## src/rtl/arbitro_memoria_dados.sv

```systemverilog
// arbitro_memoria_dados: two-port round-robin arbiter/sequencer for the data memory.
// Port 0 is the core load/store unit, port 1 the loader/debug master. One transaction
// in flight, byte-lane mask from size/address, misalignment detection, registered outputs.
// Optional watchdog on the memory wait: define ARBITRO_MEMORIA_DADOS_TIMEOUT_EN.
module arbitro_memoria_dados #(
  parameter int unsigned ADDR_W      = 32,
  parameter int unsigned DATA_W      = 32,
  parameter int unsigned TIMEOUT_CYC = 16
) (
  input  logic              clk,
  input  logic              rst,
  input  logic              req0,
  input  logic              we0,
  input  logic [1:0]        tam0,
  input  logic [ADDR_W-1:0] addr0,
  input  logic [DATA_W-1:0] wdata0,
  output logic              ack0,
  output logic              err0,
  output logic [DATA_W-1:0] rdata0,
  input  logic              req1,
  input  logic              we1,
  input  logic [1:0]        tam1,
  input  logic [ADDR_W-1:0] addr1,
  input  logic [DATA_W-1:0] wdata1,
  output logic              ack1,
  output logic              err1,
  output logic [DATA_W-1:0] rdata1,
  output logic              mem_req,
  output logic              mem_we,
  output logic [ADDR_W-1:0] mem_addr,
  output logic [DATA_W-1:0] mem_wdata,
  output logic [3:0]        mem_mask,
  input  logic              mem_ack,
  input  logic [DATA_W-1:0] mem_rdata,
  output logic              ocupado
);

  localparam logic [1:0] IDLE  = 2'd0;
  localparam logic [1:0] ISSUE = 2'd1;
  localparam logic [1:0] RESP  = 2'd2;

  logic [1:0]        state_q, state_d;
  logic              last_q, last_d;
  logic              sel_q, sel_d;
  logic              mem_req_q, mem_req_d;
  logic              mem_we_q, mem_we_d;
  logic [ADDR_W-1:0] mem_addr_q, mem_addr_d;
  logic [DATA_W-1:0] mem_wdata_q, mem_wdata_d;
  logic [3:0]        mem_mask_q, mem_mask_d;
  logic              ack0_q, ack0_d, ack1_q, ack1_d;
  logic              err0_q, err0_d, err1_q, err1_d;
  logic [DATA_W-1:0] rdata0_q, rdata0_d, rdata1_q, rdata1_d;
  logic              ocupado_q, ocupado_d;

`ifdef ARBITRO_MEMORIA_DADOS_TIMEOUT_EN
  localparam int unsigned CNT_W = $clog2(TIMEOUT_CYC + 1);
  logic [CNT_W-1:0] cnt_q, cnt_d;
`endif

  // Selected-port fields and response staging (combinational helpers)
  logic              pick;
  logic              f_we;
  logic [1:0]        f_tam;
  logic [ADDR_W-1:0] f_addr;
  logic [DATA_W-1:0] f_wdata;
  logic              resp_go;
  logic              resp_err;
  logic [DATA_W-1:0] resp_data;

  function automatic logic is_illegal(input logic [1:0] tam, input logic [1:0] lsb);
    case (tam)
      2'b00:   is_illegal = 1'b0;
      2'b01:   is_illegal = lsb[0];
      2'b10:   is_illegal = (lsb != 2'b00);
      default: is_illegal = 1'b1;
    endcase
  endfunction

  function automatic logic [3:0] lane_mask(input logic [1:0] tam, input logic [1:0] lsb);
    case (tam)
      2'b00:   lane_mask = 4'b0001 << lsb;
      2'b01:   lane_mask = lsb[1] ? 4'b1100 : 4'b0011;
      default: lane_mask = 4'b1111;
    endcase
  endfunction

  // Next-state: arbitration in IDLE, memory wait in ISSUE, one-cycle response in RESP
  always_comb begin
    state_d     = state_q;
    last_d      = last_q;
    sel_d       = sel_q;
    mem_req_d   = mem_req_q;
    mem_we_d    = mem_we_q;
    mem_addr_d  = mem_addr_q;
    mem_wdata_d = mem_wdata_q;
    mem_mask_d  = mem_mask_q;
    ack0_d      = 1'b0;
    ack1_d      = 1'b0;
    err0_d      = 1'b0;
    err1_d      = 1'b0;
    rdata0_d    = '0;
    rdata1_d    = '0;
    pick        = 1'b0;
    f_we        = 1'b0;
    f_tam       = 2'b00;
    f_addr      = '0;
    f_wdata     = '0;
    resp_go     = 1'b0;
    resp_err    = 1'b0;
    resp_data   = '0;
`ifdef ARBITRO_MEMORIA_DADOS_TIMEOUT_EN
    cnt_d       = cnt_q;
`endif

    case (state_q)
      IDLE: begin
        if (req0 || req1) begin
          // Under contention the port that was not served last wins
          pick    = (req0 && req1) ? ~last_q : req1;
          f_we    = pick ? we1    : we0;
          f_tam   = pick ? tam1   : tam0;
          f_addr  = pick ? addr1  : addr0;
          f_wdata = pick ? wdata1 : wdata0;
          sel_d   = pick;
          if (is_illegal(f_tam, f_addr[1:0])) begin
            // Rejected without touching memory; still counts as served
            resp_go  = 1'b1;
            resp_err = 1'b1;
            state_d  = RESP;
          end else begin
            state_d     = ISSUE;
            mem_req_d   = 1'b1;
            mem_we_d    = f_we;
            mem_addr_d  = {f_addr[ADDR_W-1:2], 2'b00};
            mem_wdata_d = f_wdata;
            mem_mask_d  = lane_mask(f_tam, f_addr[1:0]);
`ifdef ARBITRO_MEMORIA_DADOS_TIMEOUT_EN
            cnt_d       = '0;
`endif
          end
        end
      end
      ISSUE: begin
        if (mem_ack) begin
          resp_go   = 1'b1;
          resp_data = mem_we_q ? '0 : mem_rdata;
          state_d   = RESP;
`ifdef ARBITRO_MEMORIA_DADOS_TIMEOUT_EN
        end else if (cnt_q == CNT_W'(TIMEOUT_CYC - 1)) begin
          resp_go  = 1'b1;
          resp_err = 1'b1;
          state_d  = RESP;
        end else begin
          cnt_d = cnt_q + 1'b1;
`endif
        end
        if (state_d == RESP) begin
          mem_req_d   = 1'b0;
          mem_we_d    = 1'b0;
          mem_addr_d  = '0;
          mem_wdata_d = '0;
          mem_mask_d  = '0;
        end
      end
      RESP: begin
        state_d = IDLE;
        last_d  = sel_q;
      end
      default: state_d = IDLE;
    endcase

    if (resp_go) begin
      if (sel_d) begin
        ack1_d   = 1'b1;
        err1_d   = resp_err;
        rdata1_d = resp_data;
      end else begin
        ack0_d   = 1'b1;
        err0_d   = resp_err;
        rdata0_d = resp_data;
      end
    end

    ocupado_d = (state_d != IDLE);
  end

  // State and output registers; reset abandons any transaction in flight
  always_ff @(posedge clk or posedge rst) begin
    if (rst) begin
      state_q     <= IDLE;
      last_q      <= 1'b1;
      sel_q       <= 1'b0;
      mem_req_q   <= 1'b0;
      mem_we_q    <= 1'b0;
      mem_addr_q  <= '0;
      mem_wdata_q <= '0;
      mem_mask_q  <= '0;
      ack0_q      <= 1'b0;
      ack1_q      <= 1'b0;
      err0_q      <= 1'b0;
      err1_q      <= 1'b0;
      rdata0_q    <= '0;
      rdata1_q    <= '0;
      ocupado_q   <= 1'b0;
    end else begin
      state_q     <= state_d;
      last_q      <= last_d;
      sel_q       <= sel_d;
      mem_req_q   <= mem_req_d;
      mem_we_q    <= mem_we_d;
      mem_addr_q  <= mem_addr_d;
      mem_wdata_q <= mem_wdata_d;
      mem_mask_q  <= mem_mask_d;
      ack0_q      <= ack0_d;
      ack1_q      <= ack1_d;
      err0_q      <= err0_d;
      err1_q      <= err1_d;
      rdata0_q    <= rdata0_d;
      rdata1_q    <= rdata1_d;
      ocupado_q   <= ocupado_d;
    end
  end

`ifdef ARBITRO_MEMORIA_DADOS_TIMEOUT_EN
  // Watchdog counter of ISSUE cycles spent without mem_ack
  always_ff @(posedge clk or posedge rst) begin
    if (rst) begin
      cnt_q <= '0;
    end else begin
      cnt_q <= cnt_d;
    end
  end
`endif

  assign mem_req   = mem_req_q;
  assign mem_we    = mem_we_q;
  assign mem_addr  = mem_addr_q;
  assign mem_wdata = mem_wdata_q;
  assign mem_mask  = mem_mask_q;
  assign ack0      = ack0_q;
  assign ack1      = ack1_q;
  assign err0      = err0_q;
  assign err1      = err1_q;
  assign rdata0    = rdata0_q;
  assign rdata1    = rdata1_q;
  assign ocupado   = ocupado_q;

endmodule

```

## config.mk

```make
export PLATFORM = ihp-sg13g2
export DESIGN_NAME = arbitro_memoria_dados
export DESIGN_NICKNAME = d
export VERILOG_FILES = /design/src/rtl/arbitro_memoria_dados.sv
export SDC_FILE = /design/constraint.sdc
export NUM_CORES = 1
export LEC_CHECK = 0
export BUFFER_PORTS_ARGS = -buffer_cell sg13g2_buf_2
export CORE_MARGIN = 20
export CORE_UTILIZATION = 35
export DETAILED_ROUTE_END_ITERATION = 6
export SYNTH_ARGS = -nofsm -noshare
export SYNTH_HDL_FRONTEND = slang
export SYNTH_SLANG_ARGS = --single-unit
```

## constraint.sdc

```tcl
create_clock -name clk -period 4.7 [get_ports clk]
set_clock_uncertainty 0.05 [all_clocks]
set_input_delay 0.94 -clock clk [delete_from_list [all_inputs] [get_ports clk]]
set_output_delay 0.94 -clock clk [all_outputs]
set_load 0.1 [all_outputs]
```

==> results of run 1 <==
## state kept, by name, indices dropped and copies added (netlist names)
name and cells:
ack0 1, sel_q 1, mem_wdata 32, mem_we 1
mem_addr 30, rdata0 32, err1 1, last_q 1
rdata1 32, mem_mask 4, ocupado 1, err0 1
ack1 1, state_q 2, mem_req 1
## cell type report
cell class              instances  area share [%]
clock buffers                  49            9.62
inverters                       6           0.220
tie cells                       2          0.0928
multi-input cells             342            24.4
flip-flops and latches        141            44.2
clock inverters                13           0.453
repair buffers                377            21.1
## cell families (layout without fill, tap and decap cells)
group | Yosys count | after routing | share of synthesized area (%)
AO/OA/AOI/OAI | 83 | 83 | 8.92
other | 1 | 2 | 0.0643
flip-flops | 141 | 141 | 61.2
multiplexers | 70 | 70 | 11.2
AND/OR/NAND/NOR | 189 | 189 | 13.6
buffers and inverters | 44 | 445 | 5.03
## per-layer routing
metal | global-route usage [%] | part of all wire (%)
Metal3 | 11.9 | 43
Metal4 | 0 | 0.37
Metal2 | 20.4 | 56
Metal5 | 0 | 0
## worst max-delay path, cell delays in order
cell	delay, ns
buf_2	0.06
nand2b_1	0.14
and3_2	0.15
a221oi_1	0.47
buf_1	0.24
buf_1	0.19
buf_1	0.17
buf_1	0.17
and2_1	0.12
a21o_1	0.06
## power by group through the flow
stage	Combinational, uW	Clock, uW	Sequential, uW
floorplan	585	0	3200
global placement	1990	0	2190
detailed placement	2000	0	2190
CTS	2000	1460	2180
global route	2080	1530	2200
finish	1980	1440	2180
## per-stage QoR
step           std cells  instance area (um^2)  hold slack [ns]
6_report             930                 15600            0.255
3_5_place_dp         868                 14100            0.251
4_1_cts              930                 15600            0.258
3_3_place_gp         868                 14100            0.248
2_1_floorplan        529                 11300            0.247
5_1_grt              930                 15600            0.263
## layout by cell type (no fill, tap or decap), drive strengths merged
cell      n
buf     426
dfrbpq  141
mux2     70
nor2     70
and2     68
a21o     65
nand2    36
inv      19
a21oi     8
o21ai     7
nand2b    4
or2       4
nor2b     4
a221oi    2
tielo     2
nand3b    1
and3      1
a22oi     1
nor3      1
## worst max path at each step
stage               from          end  slack [ns]  cells past startpoint
finish              req0  mem_addr[4]        2.17                     10
global route        req0  mem_addr[9]        2.02                     10
global placement    req0  mem_addr[3]        1.80                     10
detailed placement  req0  mem_addr[2]        1.77                     10
CTS                 req0  mem_addr[4]        2.16                     10
floorplan            rst         ack0        1.10                      1
==> impl_metrics.tcl, run 1 <==
set metrics [dict create \
    drive_above_1_share_pct 38.7 \
    critPathRequiredTime_ns 4.90 \
    post-route-util_pct 50.2 \
    hold_start "mem_wdata[30]" \
    power.density_nw_per_um2 358 \
    dr.pass1.iters 4 \
    synth_top_area_cell "dfrbpq_1" \
    internal_power_uw 3590 \
    routed_wl_mm 28.9 \
    tns_ns 0 \
    htree_num_levels 5 \
    tap_cells 0 \
    rsz0062_at_grt "no" \
    seq_area_frac_synth_pct 61.2 \
    pin_count 310 \
    n_antenna_cell 0 \
    drv_fanout 1 \
    setup_violations 0 \
    overflow 0 \
    drtIter0Drc 195 \
    drv_slew 0 \
    dp_hpwl_mm 23.7 \
    seq_power_share_pct 38.9 \
    cts_buffers 49 \
    via_per_inst 5.37 \
    endpoint_kind "flip-flop" \
    postCtsSetupRepairBufs 0 \
    ys_ff_latch 141 \
    period_share_pct 53.8 \
    seq_area_um2 6910 \
    coreArea_um2 31100 \
    antenna_found_initial 0 \
    pwr-share-comb_pct 35.3 \
    r2r_setup_slack_ns 2.59 \
    synth.avg_cell_area_um2 21.4 \
    die_area_um2 48200 \
    grt_pass1_vias 5415 \
    drc 0 \
    netSwitchingPower_uw 2000 \
    synth_top_area_share_pct 61.2 \
    dpl_worst_slack_ns 1.77 \
    status "finished with violations" \
    cts.sinks 141 \
    holdPathEnd "mem_wdata[30]" \
    clkPwrFrac_pct 25.8 \
    synth_flop_cell "dfrbpq_1" \
    fmax_mhz 396 \
    synth_warnings 1 \
    die_w_um 220 \
    clockBufferDepth 3 \
    area_delta_synth_final_pct 38.4 \
    grt_pass1_wl_mm 41.8 \
    crit_type "primary input to flip-flop" \
    ys_types 25 \
    tightest_slew_ns 0.556 \
    gp_congestion 0.608 \
    finalCriticalPeriod_ns 2.53 \
    hold_viol 0 \
    nFillCells 1780 \
    yosysMostFrequentCell "dfrbpq_1" \
    hold_buffers 0 \
    cts_root_buf "buf_8" \
    synthCells 528 \
    cap_viol_max_count 0 \
    synth_area_um2 11300 \
    p_sw_share_pct 35.8 \
    maxSlewHeadroom_pct 77.8 \
    critPathMaxFanout 8 \
    fin_ws_ns 2.17 \
    die_h_um 220 \
    whs_path_depth 1 \
    yosys-top-cells-area "dfrbpq_1 (61%), mux2_1 (11%), a21o_1 (7.3%)" \
    static-leakage-power_uw 1.08 \
    clk_pin_slew_ns 0.02 \
    clk_latency_ns 0.37 \
    hold_class "flip-flop to flip-flop" \
    wl_metal2_mm 16.3 \
    total_power_uw 5600 \
    grtUsageTotal_pct 7.86 \
    grt_max_degree 17 \
    ant_nets 0 \
    r2r-start "last_q" \
    violations "fanout limit" \
    routedWlPerCell_um 31.1 \
    initial_core_util_pct 36.3 \
    metal3_length_mm 12.5 \
    ys_top_cells_by_count "dfrbpq_1 (141), mux2_1 (70), nor2_1 (70)" \
    reg2regPathDepth 9 \
    route.metal4.wl_um 108 \
    r2r-end "mem_addr[4]" \
    vdd.ir_drop.worst_mv 3.64 \
    vias 4992 \
    crit_arrival_ns 2.72 \
    rows 46 \
    portBuffers 307 \
    startpoint_type "primary input" \
    cts_resized 0 \
    cts_tree "built" \
    layout.nets 1090 \
    multi_input_area_um2 3810 \
]
(Power assumes the default switching activity.)
==> inputs of run 2 (changes only) <==
clock period = 2.4 ns   (was 4.7 ns; I/O delays follow)
==> run 2 against run 1 <==
The run still ends with fanout limit unresolved. Hold slack got worse by 0.031 ns. Register-to-register slack got worse by 1.8 ns. Global-route usage increased by 0.20 points. Sequential share of layout area decreased by 0.25 points. Power increased by 96%. Flip-flop and latch count unchanged. Sequential power increased by 95%. Via count increased by 0.90%. Cell count increased by 0.54%. Critical path type is now flip-flop to flip-flop. Highest routed layer unchanged.
==> impl_metrics.tcl, run 2 (synthesis gave the netlist of run 1 again) <==
set metrics [dict create \
    r2r_setup_slack_ns 0.76 \
    drtIter0Drc 149 \
    holdWs_ns 0.225 \
    via_per_inst 5.39 \
    grtUsagemetal4_pct 0.174 \
    vias 5037 \
    crit_buf_inv 3 \
    gp_congestion 0.617 \
    rows 46 \
    metal3_length_mm 13.2 \
    clk_latency_ns 0.37 \
    nFillCells 1766 \
    hold_viol 0 \
    n_antenna_cell 0 \
    post_dp_cell_area_um2 14200 \
    cap_viol_max_count 0 \
    period_share_pct 68.4 \
    dr.pass1.iters 4 \
    overflow 0 \
    wl_metal2_mm 16.0 \
    coreArea_um2 31100 \
    initial_core_util_pct 36.3 \
    drv_slew 0 \
    dp_hpwl_mm 24.1 \
    pin_count 310 \
    critical-path-top-delay-family "buffers and inverters" \
    vdd.ir_drop.worst_mv 6.81 \
    route.metal4.wl_um 307 \
    endpoint_kind "flip-flop" \
    htree_num_levels 5 \
    status "finished with violations" \
    crit_top_cell "buf_1" \
    maxSlewHeadroom_pct 85.0 \
    busiest_layer "Metal2" \
    hold_buffers 0 \
    cts_resized 0 \
    cts_buffers 49 \
    critPathSlowestCell "buf_2" \
    clk_pin_slew_ns 0.03 \
    tns_ns 0 \
    grt_pass1_wl_mm 43.0 \
    layout.nets 1095 \
    drive_above_1_share_pct 39.8 \
    routed_wl_mm 29.5 \
    final_common_cell "buf_2" \
    antenna_found_initial 0 \
    cts_root_buf "buf_8" \
    clkPwrFrac_pct 25.8 \
    metal3_usage_pct 13.0 \
    drc 0 \
    postCtsSetupRepairBufs 0 \
    tap_cells 0 \
    fmax_mhz 609 \
    netSwitchingPower_uw 3920 \
    routedWlPerCell_um 31.5 \
    seq_power_share_pct 38.7 \
    cts.sinks 141 \
    pwr-share-comb_pct 35.6 \
    placed_cells 873 \
    p_sw_share_pct 35.7 \
    critPathMaxFanout 8 \
    grt_pass1_vias 5743 \
    startpoint_type "flip-flop" \
    critPathRequiredTime_ns 2.59 \
    path_cells "nand2b_1 > and3_2 > a221oi_1 > buf_2 > buf_1 > buf_1 > and2_1 > a21o_1" \
    grt_max_degree 17 \
    portBuffers 307 \
    cts_tree "built" \
    grtUsageTotal_pct 8.05 \
    ant_nets 0 \
    setup_violations 0 \
    hold_class "primary input to flip-flop" \
    internal_power_uw 7070 \
    die_h_um 220 \
    cpPeakStageDelay_ns 0.20 \
    most-common-layout-cells "buf_2 (312), dfrbpq_1 (141), mux2_1 (70), nor2_1 (70), and2_1 (68)" \
    area_delta_synth_final_pct 39.3 \
    finalCriticalPeriod_ns 1.64 \
    static-leakage-power_uw 1.08 \
    tightest_slew_ns 0.376 \
    violations "fanout limit" \
    finalNonFillerCells 935 \
    rsz0062_at_grt "no" \
    clockBufferDepth 3 \
    power.density_nw_per_um2 699 \
    design_area_um2 15700 \
    total_power_uw 11000 \
    crit_type "flip-flop to flip-flop" \
    drv_fanout 1 \
    crit_arrival_ns 1.84 \
    use_metal2_pct 19.8 \
    die_w_um 220 \
    die_area_um2 48200 \
]
## run 2: changes by cell type in the layout (fill, tap and decap cells not counted)
cell   previous run  this run
buf_4             0         6
buf_2           307       312
inv_2             1         2
buf_1            70        64
inv_1            18        17
## run 2: layer usage
layer   share of wire [%]  vias up
Metal5                  0        -
Metal4                1.0        0
Metal3                 45       32
Metal2                 54     2335
Metal1                  -     2670
## run 2: worst reg2reg max path, delay by kind of cell (launching register included)
kind	cells	stage delay, ns
AO/OA/AOI/OAI	2	0.26
buffers and inverters	3	0.57
flip-flops	1	0.18
AND/OR/NAND/NOR	3	0.46
## run 2: worst paths after layout
path / from / to / depth (start not counted)
setup / recovery: last_q / mem_addr[12] / 8
hold / removal: mem_rdata[10] / rdata0[10] / 3
setup reg to reg: last_q / mem_addr[12] / 8
hold reg to reg: mem_addr[28] / mem_addr[28] / 1
max in group asynchronous: rst / mem_wdata[18] / 4
min in group asynchronous: rst / rdata0[22] / 3
## run 2: area by class of cell
| type | instances | area [um^2] | share of cell area, % |
|---|---|---|---|
| Sequential cell | 141 | 6910 | 43.9 |
| Multi-Input combinational cell | 342 | 3810 | 24.2 |
| Timing Repair Buffer | 382 | 3380 | 21.5 |
| Clock buffer | 49 | 1500 | 9.57 |
| Clock inverter | 13 | 70.8 | 0.450 |
| Inverter | 6 | 36.3 | 0.231 |
| Tie cell | 2 | 14.5 | 0.0923 |
## run 2: power groups by stage
stage / sequential [uW] / combinational (uW) / clock, uW
after floorplan: 6250 / 1140 / 0
after CTS: 4260 / 3950 / 2880
after detailed placement: 4270 / 3950 / 0
final: 4250 / 3910 / 2830
after global routing: 4300 / 4120 / 2990
after global placement: 4270 / 3930 / 0
## run 2: through the flow
stage / setup WS, ns / util (%)
after floorplan: 0.433 / -
after global placement: 0.418 / 45.5
after detailed placement: 0.384 / 45.5
after CTS: 0.722 / 50.5
after global routing: 0.567 / 50.5
final: 0.759 / 50.5
==> inputs of run 3 (changes only) <==
clock period = 1.3 ns   (was 2.4 ns; I/O delays follow)
==> run 3 against run 2 <==
The flow finishes with violations (fanout limit, setup timing). Setup slack got worse by 0.76 ns. Clock-buffer cell count unchanged. Combinational power increased by 120%. Cell area is 12% higher. Die area unchanged. Flip-flop and latch count did not move. Global-route usage up 0.31 points. Hold slack got worse by 0.21 ns. Critical path depth unchanged. Register-to-register slack worse by 0.76 ns. First-iteration DRC count rose by 29%. Power rose by 99%. Largest cell class unchanged. Highest routed layer is now Metal5.
==> impl_metrics.tcl, run 3 (synthesis gave the netlist of run 1 again) <==
set metrics [dict create \
    maxSlewHeadroom_pct 89.9 \
    clk_latency_ns 0.36 \
    critPathRequiredTime_ns 1.50 \
    crit_arrival_ns 1.50 \
    cts_buffers 49 \
    hold_start "mem_rdata[21]" \
    drtIter0Drc 192 \
    cts.sinks 141 \
    routed_wl_mm 30.9 \
    grt_max_degree 17 \
    layout.nets 1180 \
    startpoint_type "flip-flop" \
    vdd.ir_drop.worst_mv 12.5 \
    die_h_um 220 \
    dr.pass1.iters 4 \
    gp_congestion 0.613 \
    clk_pin_slew_ns 0.02 \
    finalCriticalPeriod_ns 1.31 \
    drc 0 \
    holdPathEnd "rdata0[21]" \
    r2r-end "mem_addr[5]" \
    placed_cells 909 \
    design_area_um2 17700 \
    post_dp_cell_area_um2 15000 \
    r2r-start "last_q" \
    setup_violations 1 \
    grtUsageTotal_pct 8.36 \
    grt_pass1_wl_mm 44.7 \
    static-leakage-power_uw 1.02 \
    drv_fanout 1 \
    drv_slew 0 \
    whs_path_depth 3 \
    vias 5409 \
    die_area_um2 48200 \
    overflow 0 \
    hold_class "primary input to flip-flop" \
    ant_nets 0 \
    status "finished with violations" \
    n_antenna_cell 0 \
    most-common-layout-cells "buf_2 (328), dfrbpq_1 (141), buf_8 (74), mux2_1 (69)" \
    drive_above_1_share_pct 43.6 \
    cap_viol_max_count 0 \
    critPathMaxFanout 8 \
    grt_pass1_vias 5875 \
    reg2regPathDepth 8 \
    portBuffers 307 \
    antenna_found_initial 0 \
    clockBufferDepth 3 \
    coreArea_um2 31100 \
    routedWlPerCell_um 30.3 \
    endpoint_kind "flip-flop" \
    period_share_pct 100 \
    cts_root_buf "buf_8" \
    die_w_um 220 \
    area_delta_synth_final_pct 56.4 \
    initial_core_util_pct 36.3 \
    crit_type "flip-flop to flip-flop" \
    power.density_nw_per_um2 1240 \
    tap_cells 0 \
    via_per_inst 5.30 \
    rows 46 \
    htree_num_levels 5 \
    fmax_mhz 766 \
    fin_ws_ns -0.00592 \
    tightest_slew_ns 0.254 \
    dp_hpwl_mm 24.5 \
    r2r_setup_slack_ns -0.006 \
    rsz0062_at_grt "yes" \
    violations "fanout limit, setup timing" \
    finalNonFillerCells 1020 \
    cts_tree "built" \
    final_common_cell "buf_2" \
    pin_count 310 \
    hold_viol 0 \
]
run 3: power breakdown:
part           switching [uW]  total, uW  internal, uW
Sequential                344       7860          7520
Combinational            5630       8760          3130
Clock                    1570       5240          3670
run 3: per-stage QoR:
| stage | setup TNS (ns) | power [uW] | utilization [%] | setup slack [ns] | hold WS, ns |
|---|---|---|---|---|---|
| after detailed placement | -18.64 | 16000 | 48.1 | -0.206 | 0.251 |
| after CTS | -1.13 | 21700 | 55.9 | -0.0389 | 0.0000281 |
| after floorplan | 0 | 13600 | - | 0.0409 | 0.247 |
| final | -0.00592 | 21900 | 56.7 | -0.00592 | 0.0165 |
| after global placement | -15.86 | 15900 | 48.1 | -0.203 | 0.248 |
| after global routing | -2.67 | 22700 | 56.7 | -0.0667 | 0.0157 |
run 3: critical path, cell delays in order, from the launching register on:
cell and delay, ns:
dfrbpq_1 0.17, nand2b_2 0.13, and3_2 0.11, a221oi_1 0.18, buf_2 0.16, nor2b_2 0.08, buf_8 0.11, buf_16 0.08
a21o_1 0.12
run 3: metal layers:
layer	wire, um	global-route usage (%)	up-vias
Metal5	22	0	-
Metal4	480	0.0824	6
Metal3	13100	12.8	72
Metal2	17400	21.5	2489
Metal1	-	-	2842
run 3: cell type report:
cell class / count / area (um^2)
multi-input cells: 342 / 3850
tie cells: 2 / 14.5
clock buffers: 49 / 1500
repair buffers: 467 / 5260
flip-flops and latches: 141 / 6910
inverters: 6 / 50.8
clock inverters: 13 / 70.8
fillers: 1607 / 13500
run 3: worst max-delay path by stage:
stage                       from           end
after CTS                 last_q  mem_addr[21]
after detailed placement    req0  mem_addr[26]
after global routing      last_q  mem_addr[21]
after floorplan             req0        mem_we
final                     last_q   mem_addr[5]
after global placement      req0  mem_addr[24]
run 3: timing repair:
action / in CTS / in global routing
setup buffers: 16 / 5
pin swaps: 50 / 19
hold buffers: 30 / 0
endpoints found under the setup margin: 96 / 134
resized for setup: 23 / 31
endpoints found under the hold margin: 58 / 0
